## config.mk

```make
export PLATFORM = asap7
export DESIGN_NAME = pin_entry_verifier_flat
export DESIGN_NICKNAME = d
export VERILOG_FILES = /design/src/rtl/pin_entry_pkg.sv /design/src/rtl/pin_entry_verifier_if.sv /design/src/rtl/pin_timeout_timer.sv /design/src/rtl/pin_entry_verifier.sv /design/src/flat_wrapper.sv
export SDC_FILE = /design/constraint.sdc
export NUM_CORES = 1
export LEC_CHECK = 0
export BUFFER_PORTS_ARGS = -buffer_cell BUFx4_ASAP7_75t_R
export CORE_MARGIN = 3
export CORE_UTILIZATION = 45
export CORNER = BC
export DETAILED_ROUTE_END_ITERATION = 10
export GPL_ROUTABILITY_DRIVEN = 0
export PLACE_DENSITY_LB_ADDON = 0.05
export SLEW_MARGIN = 20
export SYNTH_ARGS = -nofsm -noshare
export SYNTH_HDL_FRONTEND = slang
export SYNTH_SLANG_ARGS = --single-unit
```

## constraint.sdc

```tcl
# times in ps, capacitances in fF
create_clock -name clk -period 192 [get_ports clk]
set_clock_uncertainty 5 [all_clocks]
set_input_delay 48 -clock clk [delete_from_list [all_inputs] [get_ports clk]]
set_output_delay 48 -clock clk [all_outputs]
set_load 1 [all_outputs]
```

## src/rtl/pin_entry_pkg.sv

```systemverilog
// Shared types and constants for the keypad PIN entry verifier.
package pin_entry_pkg;

  localparam int DIGIT_W = 4;

  localparam logic [DIGIT_W-1:0] KEY_CLEAR = 4'hA;
  localparam logic [DIGIT_W-1:0] KEY_ENTER = 4'hB;

  typedef enum logic [2:0] {
    IDLE,
    COLLECT,
    CHECK,
    PASS,
    FAIL
  } state_e;

  // Keypad codes 0..9 are decimal digits.
  function automatic logic is_digit(input logic [DIGIT_W-1:0] code);
    return code <= 4'd9;
  endfunction

endpackage

```

## src/rtl/pin_entry_verifier_if.sv

```systemverilog
// Controller/keypad-facing signal bundle of the PIN entry verifier.
interface pin_entry_verifier_if
  import pin_entry_pkg::*;
#(
  parameter int PIN_DIGITS = 4
);

  localparam int CNT_W = $clog2(PIN_DIGITS + 1);

  logic                          pin_process_init;
  logic                          process_abort;
  logic [DIGIT_W*PIN_DIGITS-1:0] ref_pin;
  logic                          key_valid;
  logic [DIGIT_W-1:0]            key_code;
  logic                          pin_success;
  logic                          pin_fail;
  logic                          timed_out;
  logic                          busy;
  logic [CNT_W-1:0]              digit_count;

  // Controller / keypad side.
  modport master (
    output pin_process_init, process_abort, ref_pin, key_valid, key_code,
    input  pin_success, pin_fail, timed_out, busy, digit_count
  );

  // Verifier side.
  modport slave (
    input  pin_process_init, process_abort, ref_pin, key_valid, key_code,
    output pin_success, pin_fail, timed_out, busy, digit_count
  );

endinterface

```

## src/rtl/pin_timeout_timer.sv

```systemverilog
// Saturating inter-key idle timer; expired is a level at the last count.
module pin_timeout_timer #(
  parameter int TIMEOUT_CYCLES = 1000
) (
  input  logic clk,
  input  logic reset,
  input  logic clear,
  input  logic enable,
  output logic expired
);

  localparam int W = (TIMEOUT_CYCLES > 1) ? $clog2(TIMEOUT_CYCLES) : 1;
  localparam logic [W-1:0] LAST = W'(TIMEOUT_CYCLES - 1);

  logic [W-1:0] count_q, count_d;

  // Next count: clear wins, otherwise count up and hold at the last value.
  always_comb begin
    count_d = count_q;
    if (clear) begin
      count_d = '0;
    end else if (enable && (count_q != LAST)) begin
      count_d = count_q + 1'b1;
    end
  end

  // Count register.
  always_ff @(posedge clk) begin
    if (reset) count_q <= '0;
    else       count_q <= count_d;
  end

  assign expired = (count_q == LAST);

endmodule

```

## src/rtl/pin_entry_verifier.sv

```systemverilog
// Collects keypad digits for one PIN attempt and reports pass/fail.
//
// state   | meaning
// --------+---------------------------------------------------------
// IDLE    | waiting for pin_process_init; buffer/ref/count held at 0
// COLLECT | accepting digit/clear/enter keys, idle timer running
// CHECK   | one cycle: compare entry against latched reference
// PASS    | one-cycle pin_success pulse
// FAIL    | one-cycle pin_fail pulse (timed_out if cause was timeout)
module pin_entry_verifier
  import pin_entry_pkg::*;
#(
  parameter int PIN_DIGITS     = 4,
  parameter int TIMEOUT_CYCLES = 1000
) (
  input logic                 clk,
  input logic                 reset,
  pin_entry_verifier_if.slave bus
);

  localparam int CNT_W = $clog2(PIN_DIGITS + 1);
  localparam int BUF_W = DIGIT_W * PIN_DIGITS;
  localparam logic [CNT_W-1:0] FULL = CNT_W'(PIN_DIGITS);

  state_e             state_q, state_d;
  logic [BUF_W-1:0]   buf_q, buf_d;
  logic [BUF_W-1:0]   ref_q, ref_d;
  logic [CNT_W-1:0]   count_q, count_d;
  logic               timeout_q, timeout_d;
  logic               short_q, short_d;

  logic               key_accept;
  logic               timer_clear;
  logic               timer_en;
  logic               timer_expired;

  pin_timeout_timer #(
    .TIMEOUT_CYCLES(TIMEOUT_CYCLES)
  ) u_timer (
    .clk    (clk),
    .reset  (reset),
    .clear  (timer_clear),
    .enable (timer_en),
    .expired(timer_expired)
  );

  // Next-state, entry buffer and timer control.
  always_comb begin
    state_d     = state_q;
    buf_d       = buf_q;
    ref_d       = ref_q;
    count_d     = count_q;
    timeout_d   = timeout_q;
    short_d     = short_q;
    timer_clear = 1'b1;
    timer_en    = 1'b0;
    // Codes 0xC-0xF are not "accepted": they neither act nor restart the timer.
    key_accept  = bus.key_valid && (bus.key_code <= KEY_ENTER);

    case (state_q)
      IDLE: begin
        if (bus.pin_process_init && !bus.process_abort) begin
          state_d = COLLECT;
          ref_d   = bus.ref_pin;
          buf_d   = '0;
          count_d = '0;
        end
      end
      COLLECT: begin
        timer_clear = 1'b0;
        timer_en    = 1'b1;
        if (bus.process_abort) begin
          state_d = IDLE;
        end else if (key_accept) begin
          timer_clear = 1'b1;
          if (is_digit(bus.key_code)) begin
            if (count_q < FULL) begin
              buf_d[DIGIT_W*int'(count_q) +: DIGIT_W] = bus.key_code;
              count_d = count_q + 1'b1;
            end
          end else if (bus.key_code == KEY_CLEAR) begin
            buf_d   = '0;
            count_d = '0;
          end else begin
            state_d = CHECK;
            short_d = (count_q != FULL);
          end
        end else if (timer_expired) begin
          state_d   = FAIL;
          timeout_d = 1'b1;
        end
      end
      CHECK: begin
        if (bus.process_abort)                state_d = IDLE;
        else if (!short_q && buf_q == ref_q)  state_d = PASS;
        else                                  state_d = FAIL;
      end
      PASS, FAIL: begin
        state_d = IDLE;
      end
      default: begin
        state_d = IDLE;
      end
    endcase

    // Leave no PIN residue behind once the attempt ends.
    if (state_d == IDLE) begin
      buf_d     = '0;
      ref_d     = '0;
      count_d   = '0;
      timeout_d = 1'b0;
      short_d   = 1'b0;
    end
  end

  // State and datapath registers.
  always_ff @(posedge clk) begin
    if (reset) begin
      state_q   <= IDLE;
      buf_q     <= '0;
      ref_q     <= '0;
      count_q   <= '0;
      timeout_q <= 1'b0;
      short_q   <= 1'b0;
    end else begin
      state_q   <= state_d;
      buf_q     <= buf_d;
      ref_q     <= ref_d;
      count_q   <= count_d;
      timeout_q <= timeout_d;
      short_q   <= short_d;
    end
  end

  assign bus.pin_success = (state_q == PASS);
  assign bus.pin_fail    = (state_q == FAIL);
  assign bus.timed_out   = (state_q == FAIL) && timeout_q;
  assign bus.busy        = (state_q != IDLE);
  assign bus.digit_count = count_q;

endmodule
```

## src/flat_wrapper.sv

```systemverilog
// flat-port wrapper written by rule: the top's interface ports become plain ports
module pin_entry_verifier_flat import pin_entry_pkg::*;
#(
  parameter int PIN_DIGITS     = 4,
  parameter int TIMEOUT_CYCLES = 1000
)
  (clk, reset, bus_pin_process_init, bus_process_abort, bus_ref_pin, bus_key_valid, bus_key_code, bus_pin_success, bus_pin_fail, bus_timed_out, bus_busy, bus_digit_count);
  pin_entry_verifier_if #(.PIN_DIGITS(PIN_DIGITS)) bus_i ();
  input logic clk;
  input logic reset;
  input wire logic [$bits(bus_i.pin_process_init)-1:0] bus_pin_process_init;
  input wire logic [$bits(bus_i.process_abort)-1:0] bus_process_abort;
  input wire logic [$bits(bus_i.ref_pin)-1:0] bus_ref_pin;
  input wire logic [$bits(bus_i.key_valid)-1:0] bus_key_valid;
  input wire logic [$bits(bus_i.key_code)-1:0] bus_key_code;
  output wire logic [$bits(bus_i.pin_success)-1:0] bus_pin_success;
  output wire logic [$bits(bus_i.pin_fail)-1:0] bus_pin_fail;
  output wire logic [$bits(bus_i.timed_out)-1:0] bus_timed_out;
  output wire logic [$bits(bus_i.busy)-1:0] bus_busy;
  output wire logic [$bits(bus_i.digit_count)-1:0] bus_digit_count;
  assign bus_i.pin_process_init = bus_pin_process_init;
  assign bus_i.process_abort = bus_process_abort;
  assign bus_i.ref_pin = bus_ref_pin;
  assign bus_i.key_valid = bus_key_valid;
  assign bus_i.key_code = bus_key_code;
  assign bus_pin_success = bus_i.pin_success;
  assign bus_pin_fail = bus_i.pin_fail;
  assign bus_timed_out = bus_i.timed_out;
  assign bus_busy = bus_i.busy;
  assign bus_digit_count = bus_i.digit_count;
  pin_entry_verifier #(.PIN_DIGITS(PIN_DIGITS), .TIMEOUT_CYCLES(TIMEOUT_CYCLES)) u_core (.clk(clk), .reset(reset), .bus(bus_i));
endmodule
```

### Yosys cells after proc, flatten, opt, wreduce, memory -nomap -nowiden

Index checks and enable logic that the tools add are counted.

| word-level totals | value |
|---|---|
| register bits after elaboration | 50 |
| input bits | 25 |
| output and inout port bits | 7 |
| word-level logic and storage cells | 78 |

| operators by class | value |
|---|---|
| $add $sub $neg | 3 |
| magnitude comparators | 3 |
| equal/unequal tests | 14 |
| shift operators | 2 |
| muxes and demuxes | 28 |
| bitwise logic cells | 4 |
| reduce and logical (&&, ||, !) cells | 17 |

Operators by type and width:

| operator | number |
|---|---|
| 16-bit two-way mux | 6 |
| 3-bit two-way mux | 14 |
| 5-bit negator with 33-bit output | 1 |
| 4-bit by 33-bit variable shift with 16-bit output (first input constant) | 1 |
| 4-bit by 33-bit indexed part select with 16-bit output | 1 |
| 16-bit one-hot mux with 2 select lines | 1 |
| 16-bit bitwise mux | 1 |
| 16-bit equality test | 1 |
| 10-bit by 1-bit adder with 10-bit output (second input constant) | 1 |
| 10-bit equality test (second input constant) | 1 |
| 10-bit != test (second input constant) | 1 |
| 3-bit one-hot mux with 3 select lines | 1 |
| 4-bit less-or-equal comparator (second input constant) | 2 |
| 3-bit by 2-bit equality test with 1-bit output (second input constant) | 2 |
| 3-bit zero test | 2 |
| 3-bit != test (second input constant) | 2 |
| 3-bit one-hot mux with 2 select lines | 1 |
| 6-bit AND reduction | 1 |
| 1-bit logical AND | 5 |
| 5-bit AND reduction | 1 |
| 4-bit equality test (second input constant) | 1 |
| 1-bit two-way mux | 4 |
| 2-bit by 1-bit != test with 1-bit output (second input constant) | 2 |
| 1-bit inverter | 4 |
| 12 further kinds | 14 |

### Longest topological paths before layout

Gate-level depths: netlist of run 1.

| depth | value |
|---|---|
| depth in word-level cells | 8 |
| gate-level depth with buffers | 8 |
| depth with buffers taken out | 6 |

### Cells and area by module

Synthesis of run 1 repeated with hierarchy kept, for this count alone.

| second synthesis, totals | value |
|---|---|
| cell total of the unflattened synthesis | 269 |
| area, all modules | 36.304 um^2 |

Modules (own cells, without submodules):

| module | times used | cells an instance | area an instance (um^2) | seq. area each (um^2) |
|---|---|---|---|---|
| pin_entry_verifier | 1 | 220 | 29.466 | 11.664 |
| pin_timeout_timer | 1 | 49 | 6.838 | 2.916 |

### Worst setup path before layout of run 1

OpenSTA, ideal clock, no wires.

| timing path | value |
|---|---|
| path type | register to register |
| from | register u_core.state_q[1] |
| to | register u_core.u_timer.count_q[9] |
| setup time | 15.1 ps |
| data arrival time | 193.2 ps |
| required time | 171.9 ps |
| slack | -21.3 ps |
| cell stages (with the launch flop) | 8 |
| buffers on the path | 1 |
| period minus slack after synthesis | 213.3 ps |
| cells stage by stage | DFFHQNx1 -> INVx3 -> OR3x1 -> BUFx6f -> OR4x1 -> OR3x1 -> XOR2x2 -> AND2x2 |

| on the way | value |
|---|---|
| cells in the longest elaborated chain, start to end | 3 |
| elaborated cells between the ends (all ways) | 5 |
| classes of those cells | eq/ne (1); mux (2); reduce/logical (2) |

RTL lines:

| item | RTL line | source |
|---|---|---|
| from (decl) | pin_entry_verifier.sv:25 | `state_e state_q, state_d;` |
| from (signal assigned) | pin_entry_verifier.sv:126 | `state_q <= state_d;` |
| 3-bit by 1-bit equality test with 1-bit output * | pin_entry_verifier.sv:60 | `case (state_q)` |
| 1-bit two-way mux | pin_entry_verifier.sv:60 |  |
| 2-bit OR reduction (no line) / 1-bit logical AND (equally long branches) | -- |  |
| to (signal assigned) | pin_timeout_timer.sv:30 | `else count_q <= count_d;` |
| to (decl) | pin_timeout_timer.sv:15 | `logic [W-1:0] count_q, count_d;` |

Mark *: on every way between the ends. The rest lies on a longest branch, timed or not.
A chain may end at the register's enable or synchronous reset.

### Worst setup path in the final report of run 1

| timing path | value |
|---|---|
| from | register u_core.state_q[2] |
| to | output port bus_timed_out |

| on the way | value |
|---|---|
| cells in the longest elaborated chain, start to end | 2 |

RTL lines:

| item | RTL line | source |
|---|---|---|
| 3-bit equality test | pin_entry_verifier.sv:137 | `assign bus.timed_out = (state_q == FAIL) && timeout_q;` |
| 1-bit logical AND | pin_entry_verifier.sv:137 |  |
| to (decl) | flat_wrapper.sv:18 | `output wire logic [$bits(bus_i.timed_out)-1:0] bus_timed_out;` |

No other way between the ends.

==> reports/qor.txt, run 1 <==
outcome -> complete, but fails checks
violated checks -> setup timing
worst-path cell chain -> INVx2 -> BUFx3 -> AND3x1 -> AND2x2 -> BUFx6f
nets -> 383
# diodes -> 0
critical path arrival -> 157 ps
CP top delay family -> flip-flops
hold violation count in the final report -> 0
DIE WIDTH -> 15.0 um
slowest cell delay on critical path -> 48 ps
vias in the first global route -> 2482
worst hold slack -> 11.1 ps
crit path capture -> bus_timed_out
RSZ-0062 raised after global routing -> true
Synth cell types -> 28
M4 wire length -> 64 um
FILL cells -> 422
hold_buf cts -> 0
maximum clock path buffer count -> 2
CP endpoint kind -> primary output
wire length per cell -> 1.79 um
DRC viols -> 0
Synth top area share -> 40.0%
Avg Cell Area, Syn -> 0.133 um^2
yosys synthesis warning count -> 1
CTS buffer count -> 5
cell type with the largest total area after synthesis -> DFFHQNx1
Slowest-stage cell, CP -> DFFHQNx2
io pins -> 32
dpl cell area -> 44.9 um^2
Place WS -> -17.4 ps
CTS tree -> done
total leakage power -> 36.7 nW
Crit Path Category -> reg2out
Die ar. -> 225 um^2
Power Density -> 16300 nW/um^2
synth-to-layout area growth -> 33.9%
WP buf/inv -> 3
post-route ant nets -> 0
Core Region -> 77.4 um^2
Max-slew headroom -> 89.1%
Worst Setup Start Kind -> flip-flop
Layout Cell Area excl Fill -> 48.7 um^2
Final Slew Violations -> 0
WL M2 -> 334 um
register area share after synthesis -> 40.0%
Tightest Pin Transition -> 34.9 ps
Worst-path clk slew -> 32 ps
reg2reg end -> u_core.buf_q[4]$_SDFFE_PP0P_
fin util -> 62.9%
power after layout -> 0.796 mW
Worst R2R Path Depth -> 9
most frequent cells in the layout -> DFFHQNx1, BUFx3, BUFx4, OA21x2, NOR2x1
top cells by area, synth -> DFFHQNx1, OA21x2, XOR2x2
I/O Buffers -> 31
clock insertion delay at the later pin of the skew report -> 44 ps
setup TNS -> -334 ps
DRT iter0 DRCs -> 31
HPWL Detailed -> 566 um
FMAX -> 4.76 GHz
first-pass GRT wire length -> 1210 um
Netlist Area Pre-Place -> 36.4 um^2
synthesized net count -> 298
Initial Util -> 47.0%
total grt overflow -> 0
WP depth -> 5
GRT Resource Usage Total -> 4.13%
Final period util -> 109%
row count -> 32
worst-path fanout max -> 2
drt total wl -> 758 um
M3 wire len -> 332 um
fin cells -> 423
First-pass DRT Iterations -> 2
post-layout min period -> 210 ps
Placed Cells -> 399
H-tree depth -> 2
crit path from -> u_core.state_q[2]$_SDFF_PP0_
via count -> 2582
HP Class -> in2reg
Max Cap Viol -> 0
Post-Synthesis Cells -> 273
share of layout cells above drive strength 1 -> 56.3%
R2R Path Start -> u_core.state_q[1]$_SDFF_PP0_
CP Data Required Time -> 139 ps
largest net degree at the start of global routing -> 16
root buffer cell -> BUFx2
vias per cell -> 6.10
Setup WS post-layout -> -18.0 ps
register bit total from synthesis -> 50
FF-to-FF setup slack -> -15 ps
commonest non-fill, non-tap cell in the layout -> DFFHQNx1
Worst VDD drop -> 5.51 mV
die height -> 15.0 um
Clock Sinks -> 50
final setup vio count -> 38
-- cell usage after synthesis, drive strengths merged --
cell,n
AND4,3
OA21,28
AOI21,5
OR3,11
OR5,1
OAI21,4
OAI22,2
NAND2,15
AOI211,2
INV,23
AO222,1
BUF,11
AND3,14
AND5,2
OR2,5
NOR2,24
XOR2,14
XNOR2,3
OA211,19
OR4,9
DFFHQN,50
AO21,4
AND2,23
-- sequential cells by signal, summed over array words and instances (netlist names) --
name	count
u_core.buf_q	16
u_core.bus.digit_count	3
u_core.ref_q	16
u_core.short_q	1
u_core.state_q	3
u_core.timeout_q	1
u_core.u_timer.count_q	10
-- worst min-delay path by stage --
stage / slack, ps / end / start / cells after the start
6_report: 11 / u_core.state_q[2]$_SDFF_PP0_ / reset / 2
5_1_grt: 8 / u_core.state_q[2]$_SDFF_PP0_ / reset / 2
4_1_cts: 9 / u_core.state_q[2]$_SDFF_PP0_ / reset / 2
3_5_place_dp: 32 / u_core.timeout_q$_SDFFE_PP0P_ / u_core.timeout_q$_SDFFE_PP0P_ / 1
3_3_place_gp: 31 / u_core.timeout_q$_SDFFE_PP0P_ / u_core.timeout_q$_SDFFE_PP0P_ / 1
2_1_floorplan: 30 / u_core.timeout_q$_SDFFE_PP0P_ / u_core.timeout_q$_SDFFE_PP0P_ / 1
-- logic make-up after synthesis --
family | after synthesis | synth area share [%]
AOI/OAI and AO/OA | 65 | 20.0
xor gates and xnor gates | 17 | 7.49
buffers and inverters | 34 | 5.53
DFF | 50 | 40.0
and+or+nand+nor | 107 | 26.9
-- cell type report --
cell class                      count  area (um^2)  share of cell area (%)
Multi-Input combinational cell    190         21.0                    43.1
Sequential cell                    50         14.6                    30.0
Timing Repair Buffer               88         9.00                    18.5
Tap cell                           64         1.87                    3.83
Clock buffer                        8         1.15                    2.36
Inverter                           23         1.09                    2.24
-- report_power, final --
part | switching [mW] | total [mW] | internal, mW | leakage (nW)
combinational | 0.0510 | 0.114 | 0.0627 | 27.4
sequential | 0.00258 | 0.398 | 0.396 | 8.38
clock | 0.131 | 0.284 | 0.153 | 0.989
-- what timing repair did --
action,CTS,global route
pin swaps,11,14
setup buffers,10,2
gates resized for setup,23,11
setup endpoints to repair,35,49
gates cloned,6,0
-- worst reg2reg max path: stages (launching register included) --
cell	delay, ps
DFFHQNx2	47
BUFx3	16
INVx3	6
OR3x1	13
BUFx6f	14
BUFx6f	15
OA211x2	27
AND3x4	26
AND2x2	17
OA21x2	15
-- metal layers --
layer	up-vias	part of all wire, %	GRT usage, %
M4	23	8.4	1.70
M7	-	0	0
M6	0	0	0
M3	111	44	7.52
M5	0	3.6	1.30
M2	1342	44	9.55
M1	1106	-	-
Note: power is estimated with default switching activity, not from simulation.
==> inputs of run 2 (changes only) <==
Settings changed: CORE_UTILIZATION 45 to 30, GPL_TIMING_DRIVEN from default to 0.
==> reports/qor.txt, run 2 (synthesis results as in run 1) <==
maximum clock path buffer count -> 2 (unchanged)
CP Data Required Time -> 139 ps (about the same)
H-tree depth -> 2 (unchanged)
Layout Cell Area excl Fill -> 47.3 um^2 (-3.0%)
sw frac -> 26.9% (+3.7 points)
post-layout min period -> 212 ps (+2.50 ps)
CTS tree -> done
worst-path fanout max -> 5 (+3)
Seq pwr share -> 53.8% (+3.8 points)
vias per cell -> 6.23 (+2.1%)
Worst R2R Path Depth -> 7 (-2)
worst-path cell chain -> INVx2 -> AND3x1 -> AND2x2 -> BUFx6f
Worst-path clk slew -> 22 ps (-9 ps)
DRC viols -> 0 (unchanged)
post-route ant nets -> 0 (unchanged)
hold violation count in the final report -> 0 (unchanged)
# diodes -> 0 (unchanged)
final setup vio count -> 45 (+18%)
Worst VDD drop -> 8.80 mV (+60%)
HP Class -> in2reg
Int Power -> 0.541 mW (-11%)
DIE WIDTH -> 17.0 um (+13%)
GRT Resource Usage Total -> 3.69% (-0.43 points)
Tightest Pin Transition -> 37.1 ps (+2.19 ps)
first-pass GRT wire length -> 1310 um (+8.0%)
nets -> 364 (-5.0%)
via count -> 2604 (+0.85%)
Clk pwr share -> 30.6% (-5.1 points)
Slowest-stage cell, CP -> DFFHQNx2
Initial Util -> 31.5% (-15 points)
First-pass DRT Iterations -> 2 (unchanged)
largest net degree at the start of global routing -> 17 (+1)
DRT iter0 DRCs -> 36 (+16%)
root buffer cell -> BUFx4
CTS buffer count -> 5 (unchanged)
CP endpoint kind -> primary output
CP top delay family -> flip-flops
Psw -> 0.199 mW (+8.0%)
Die ar. -> 290 um^2 (+29%)
wire length per cell -> 2.09 um (+16%)
Final Slew Violations -> 0 (unchanged)
Final period util -> 111% (+1.3 points)
FMAX -> 4.71 GHz (-1.2%)
share of layout cells above drive strength 1 -> 55.3% (-0.97 points)
part of the power in combinational logic -> 15.6% (+1.3 points)
Clock Sinks -> 50 (unchanged)
RSZ-0062 raised after global routing -> true
Hold Path Stages -> 2 (unchanged)
drt total wl -> 872 um (+15%)
total grt overflow -> 0 (unchanged)
most frequent cells in the layout -> DFFHQNx1, BUFx4, OA21x2, NOR2x1, BUFx3
WP buf/inv -> 2 (-1)
Crit Path Category -> reg2out
slowest cell delay on critical path -> 53 ps (+5 ps)
Worst Setup Start Kind -> flip-flop
synth-to-layout area growth -> 29.9%
Largest regs -> u_core.buf_q (16), u_core.ref_q (16), u_core.u_timer.count_q (10)
io pins -> 32 (unchanged)
outcome -> complete, but fails checks
commonest non-fill, non-tap cell in the layout -> DFFHQNx1
Setup WS post-layout -> -20.5 ps (-2.50 ps)
vias in the first global route -> 2395 (-3.5%)
Power Density -> 15700 nW/um^2 (-4.1%)
WP depth -> 4 (-1)
die height -> 17.0 um (+13%)
Max Cap Viol -> 0 (unchanged)
Max-slew headroom -> 88.4% (-0.68 points)
critical path arrival -> 159 ps (+3 ps)
Core Region -> 115 um^2 (+49%)
clock insertion delay at the later pin of the skew report -> 45 ps (+2 ps)
I/O Buffers -> 30 (-3.2%)
dpl cell area -> 42.1 um^2 (-6.1%)
violated checks -> setup timing
total leakage power -> 33.9 nW (-7.6%)
HPWL Detailed -> 624 um (+10%)
Place WS -> -25.4 ps (-7.99 ps)
row count -> 39 (+22%)
==> run 2: cell count changes in the layout (fill, tap and decap cells not counted), moves of 2 or more <==
cell,previous run,this run
BUFx6f,11,17
INVx2,1,3
BUFx4,29,32
DFFHQNx1,47,45
BUFx2,5,2
INVx3,1,3
AND2x2,14,19
BUFx3,45,21
DFFHQNx2,3,5
INVx1,20,17
AND2x4,9,4
==> run 2: final cells by class <==
type | count | area [um^2]
buffer | 11 | 1.36
inverter | 23 | 1.17
multi-input combinational | 190 | 20.7
tap | 78 | 2.27
timing repair buffer | 58 | 6.09
sequential | 50 | 14.7
fill | 613 | 68.1
clock inverter | 2 | 0.394
clock buffer | 6 | 0.627
==> run 2: path summary, 6_finish.rpt <==
| kind | from | end | slack [ps] |
|---|---|---|---|
| max | u_core.state_q[2]$_SDFF_PP0_ | bus_timed_out | -20 |
| min | reset | u_core.state_q[2]$_SDFF_PP0_ | 12 |
| max reg2reg | u_core.state_q[1]$_SDFF_PP0_ | u_core.u_timer.count_q[7]$_SDFFE_PP0P_ | -20 |
| min reg2reg | u_core.timeout_q$_SDFFE_PP0P_ | u_core.timeout_q$_SDFFE_PP0P_ | 33 |
==> run 2: repair_timing <==
action / 4_1_cts / 5_1_grt
pin swaps: 13 / 18
cloned: 5 / 1
gates resized for setup: 43 / 9
hold buffers: 0 / 0
setup endpoints to repair: 45 / 50
setup buffers: 16 / 7
==> run 2: routing by layer <==
layer | vias up | wire (um) | GRT usage [%]
M7 | - | 0 | 0
M6 | 0 | 0 | 0
M5 | 0 | 38 | 1.34
M4 | 21 | 77 | 2.11
M3 | 88 | 351 | 5.77
M2 | 1429 | 404 | 9.04
M1 | 1066 | - | -
==> run 2: stage by stage <==
| stage | TNS (ps) | cells | power [mW] | hold WS (ps) | util [%] |
|---|---|---|---|---|---|
| after detailed placement | -763 | 381 | 0.505 | 32.2 | 36.5 |
| after floorplan | -133 | 273 | 0.475 | 30.3 | - |
| after global placement | -770 | 381 | 0.505 | 32.0 | 36.5 |
| after global routing | -693 | 418 | 0.764 | 8.91 | 41.0 |
| final | -472 | 418 | 0.741 | 11.8 | 41.0 |
| after CTS | -380 | 410 | 0.742 | 8.76 | 40.0 |
==> run 2: power by group through the flow <==
| stage | Combinational [mW] | Clock [mW] | Sequential, mW |
|---|---|---|---|
| floorplan | 0.0603 | 0 | 0.414 |
| global placement | 0.0903 | 0 | 0.415 |
| detailed placement | 0.0901 | 0 | 0.415 |
| CTS | 0.109 | 0.234 | 0.399 |
| global route | 0.121 | 0.244 | 0.399 |
| finish | 0.115 | 0.227 | 0.399 |
==> inputs of run 3 (changes only) <==
Settings changed: CAP_MARGIN from default to 15, SETUP_SLACK_MARGIN from default to 10.0.
==> reports/qor.txt, run 3 (synthesis results as in run 1) <==
Initial Util -> 31.5% (unchanged)
first-pass GRT wire length -> 1260 um (-3.8%)
Largest regs -> u_core.buf_q (16), u_core.ref_q (16), u_core.u_timer.count_q (10)
Power Density -> 16500 nW/um^2 (+5.5%)
CTS tree -> done
vias per cell -> 6.18 (-0.73%)
FF-to-FF setup slack -> -12 ps (+7 ps)
share of layout cells above drive strength 1 -> 56.6% (+1.4 points)
Worst VDD drop -> 6.93 mV (-21%)
DIE WIDTH -> 17.0 um (unchanged)
CTS buffer count -> 5 (unchanged)
root buffer cell -> BUFx4
Hold Path Stages -> 2 (unchanged)
FMAX -> 4.90 GHz (+4.0%)
Final period util -> 106% (-4.3 points)
Final Slew Violations -> 0 (unchanged)
First-pass DRT Iterations -> 2 (unchanged)
Die ar. -> 290 um^2 (unchanged)
Setup WS post-layout -> -12.3 ps (+8.19 ps)
reg2reg end -> u_core.buf_q[14]$_SDFFE_PP0P_
outcome -> complete, but fails checks
HP Class -> in2reg
most frequent cells in the layout -> DFFHQNx1, BUFx3, BUFx4, OA21x2
clock insertion delay at the later pin of the skew report -> 45 ps (about the same)
Crit Path Category -> reg2reg
RSZ-0062 raised after global routing -> true
wire length per cell -> 1.98 um (-4.9%)
Max-slew headroom -> 88.9% (+0.54 points)
via count -> 2622 (+0.69%)
commonest non-fill, non-tap cell in the layout -> DFFHQNx1
Worst R2R Path Depth -> 8 (+1)
drt total wl -> 841 um (-3.6%)
hold_sp -> reset
CP Data Required Time -> 224 ps (+85 ps)
violated checks -> setup timing
final setup vio count -> 38 (-16%)
row count -> 39 (unchanged)
DRC viols -> 0 (unchanged)
DRT iter0 DRCs -> 67 (+86%)
critical path arrival -> 236 ps (+77 ps)
CP endpoint kind -> flip-flop
nets -> 370 (+1.6%)
hold violation count in the final report -> 0 (unchanged)
I/O Buffers -> 30 (unchanged)
Worst Hold End -> u_core.state_q[2]$_SDFF_PP0_
R2R Path Start -> u_core.state_q[1]$_SDFF_PP0_
total grt overflow -> 0 (unchanged)
Worst Setup Start Kind -> flip-flop
total leakage power -> 34.6 nW (+1.9%)
H-tree depth -> 2 (unchanged)
maximum clock path buffer count -> 2 (unchanged)
Clock Sinks -> 50 (unchanged)
fin util -> 41.2% (+0.21 points)
die height -> 17.0 um (unchanged)
synth-to-layout area growth -> 30.6%
Core Region -> 115 um^2 (unchanged)
largest net degree at the start of global routing -> 16 (-1)
post-route ant nets -> 0 (unchanged)
Max Cap Viol -> 0 (unchanged)
vias in the first global route -> 2461 (+2.8%)
Place WS -> -26.9 ps (-1.52 ps)
post-layout min period -> 204 ps (-8.19 ps)
# diodes -> 0 (unchanged)
io pins -> 32 (unchanged)
GRT Resource Usage Total -> 3.48% (-0.21 points)
HPWL Detailed -> 614 um (-1.6%)
Tightest Pin Transition -> 35.4 ps (-1.72 ps)
Worst-path clk slew -> 22 ps (about the same)
worst-path fanout max -> 8 (+3)
-- run 3: cell count changes in the layout (fill, tap and decap cells not counted), moves of 2 or more --
cell,before,now
AND2x2,19,23
AND2x4,4,0
BUFx3,21,32
BUFx6f,17,11
INVx3,3,1
NAND2x1,15,12
NAND2x2,0,3
-- run 3: final cells by class --
cell class | count | area, um^2
Fill cell | 594 | 67.9
Multi-Input combinational cell | 189 | 20.4
Sequential cell | 50 | 14.7
Timing Repair Buffer | 65 | 6.52
Tap cell | 78 | 2.27
Buffer | 11 | 1.44
Inverter | 23 | 1.15
Clock buffer | 8 | 1.09
-- run 3: layer usage --
metal | global-route usage [%] | routed length [um]
M2 | 8.23 | 383
M3 | 5.66 | 341
M4 | 1.22 | 47
M5 | 2.06 | 69
M6 | 0 | 0
M7 | 0 | 0
-- run 3: stage by stage --
stage               TNS [ps]  cell area (um^2)  instances  hold slack, ps  total power [mW]
CTS                     -253              46.5        414            9.94             0.790
finish                  -240              47.5        424            10.2             0.786
global route            -528              47.5        424            7.91             0.807
detailed placement      -889              42.3        381            31.6             0.507
global placement        -891              42.3        381            31.8             0.507
floorplan               -133              37.0        273            30.3             0.476
-- run 3: what timing repair did --
action	4_1_cts	5_1_grt
hold buffers	0	0
setup buffers	23	9
cloned	2	1
endpoints found under the setup margin	54	56
pin swaps	23	14
gates resized for setup	35	6
-- run 3: worst max path at each step --
stage / from / end / slack (ps) / cells past startpoint
6_report: u_core.state_q[1]$_SDFF_PP0_ / u_core.buf_q[14]$_SDFFE_PP0P_ / -12 / 8
5_1_grt: u_core.state_q[1]$_SDFF_PP0_ / u_core.buf_q[14]$_SDFFE_PP0P_ / -19 / 8
4_1_cts: u_core.state_q[2]$_SDFF_PP0_ / bus_timed_out / -14 / 4
3_5_place_dp: bus_pin_process_init / u_core.buf_q[8]$_SDFFE_PP0P_ / -27 / 7
3_3_place_gp: bus_pin_process_init / u_core.buf_q[12]$_SDFFE_PP0P_ / -27 / 7
2_1_floorplan: u_core.state_q[2]$_SDFF_PP0_ / u_core.u_timer.count_q[9]$_SDFFE_PP0P_ / -15 / 7
-- run 3: power by group --
| part | total [mW] | switching [mW] | internal (mW) |
|---|---|---|---|
| logic | 0.112 | 0.0504 | 0.0618 |
| clock network | 0.275 | 0.130 | 0.145 |
| registers | 0.399 | 0.00359 | 0.395 |
| total | 0.786 | 0.184 | 0.602 |
-- run 3: critical path, cell delays in order (launching register included) --
cell,delay [ps]
DFFHQNx2,54
INVx3,9
OR3x1,22
BUFx6f,16
OA211x2,26
BUFx6f,16
OA21x2,20
NOR2x1,10
OA21x2,16
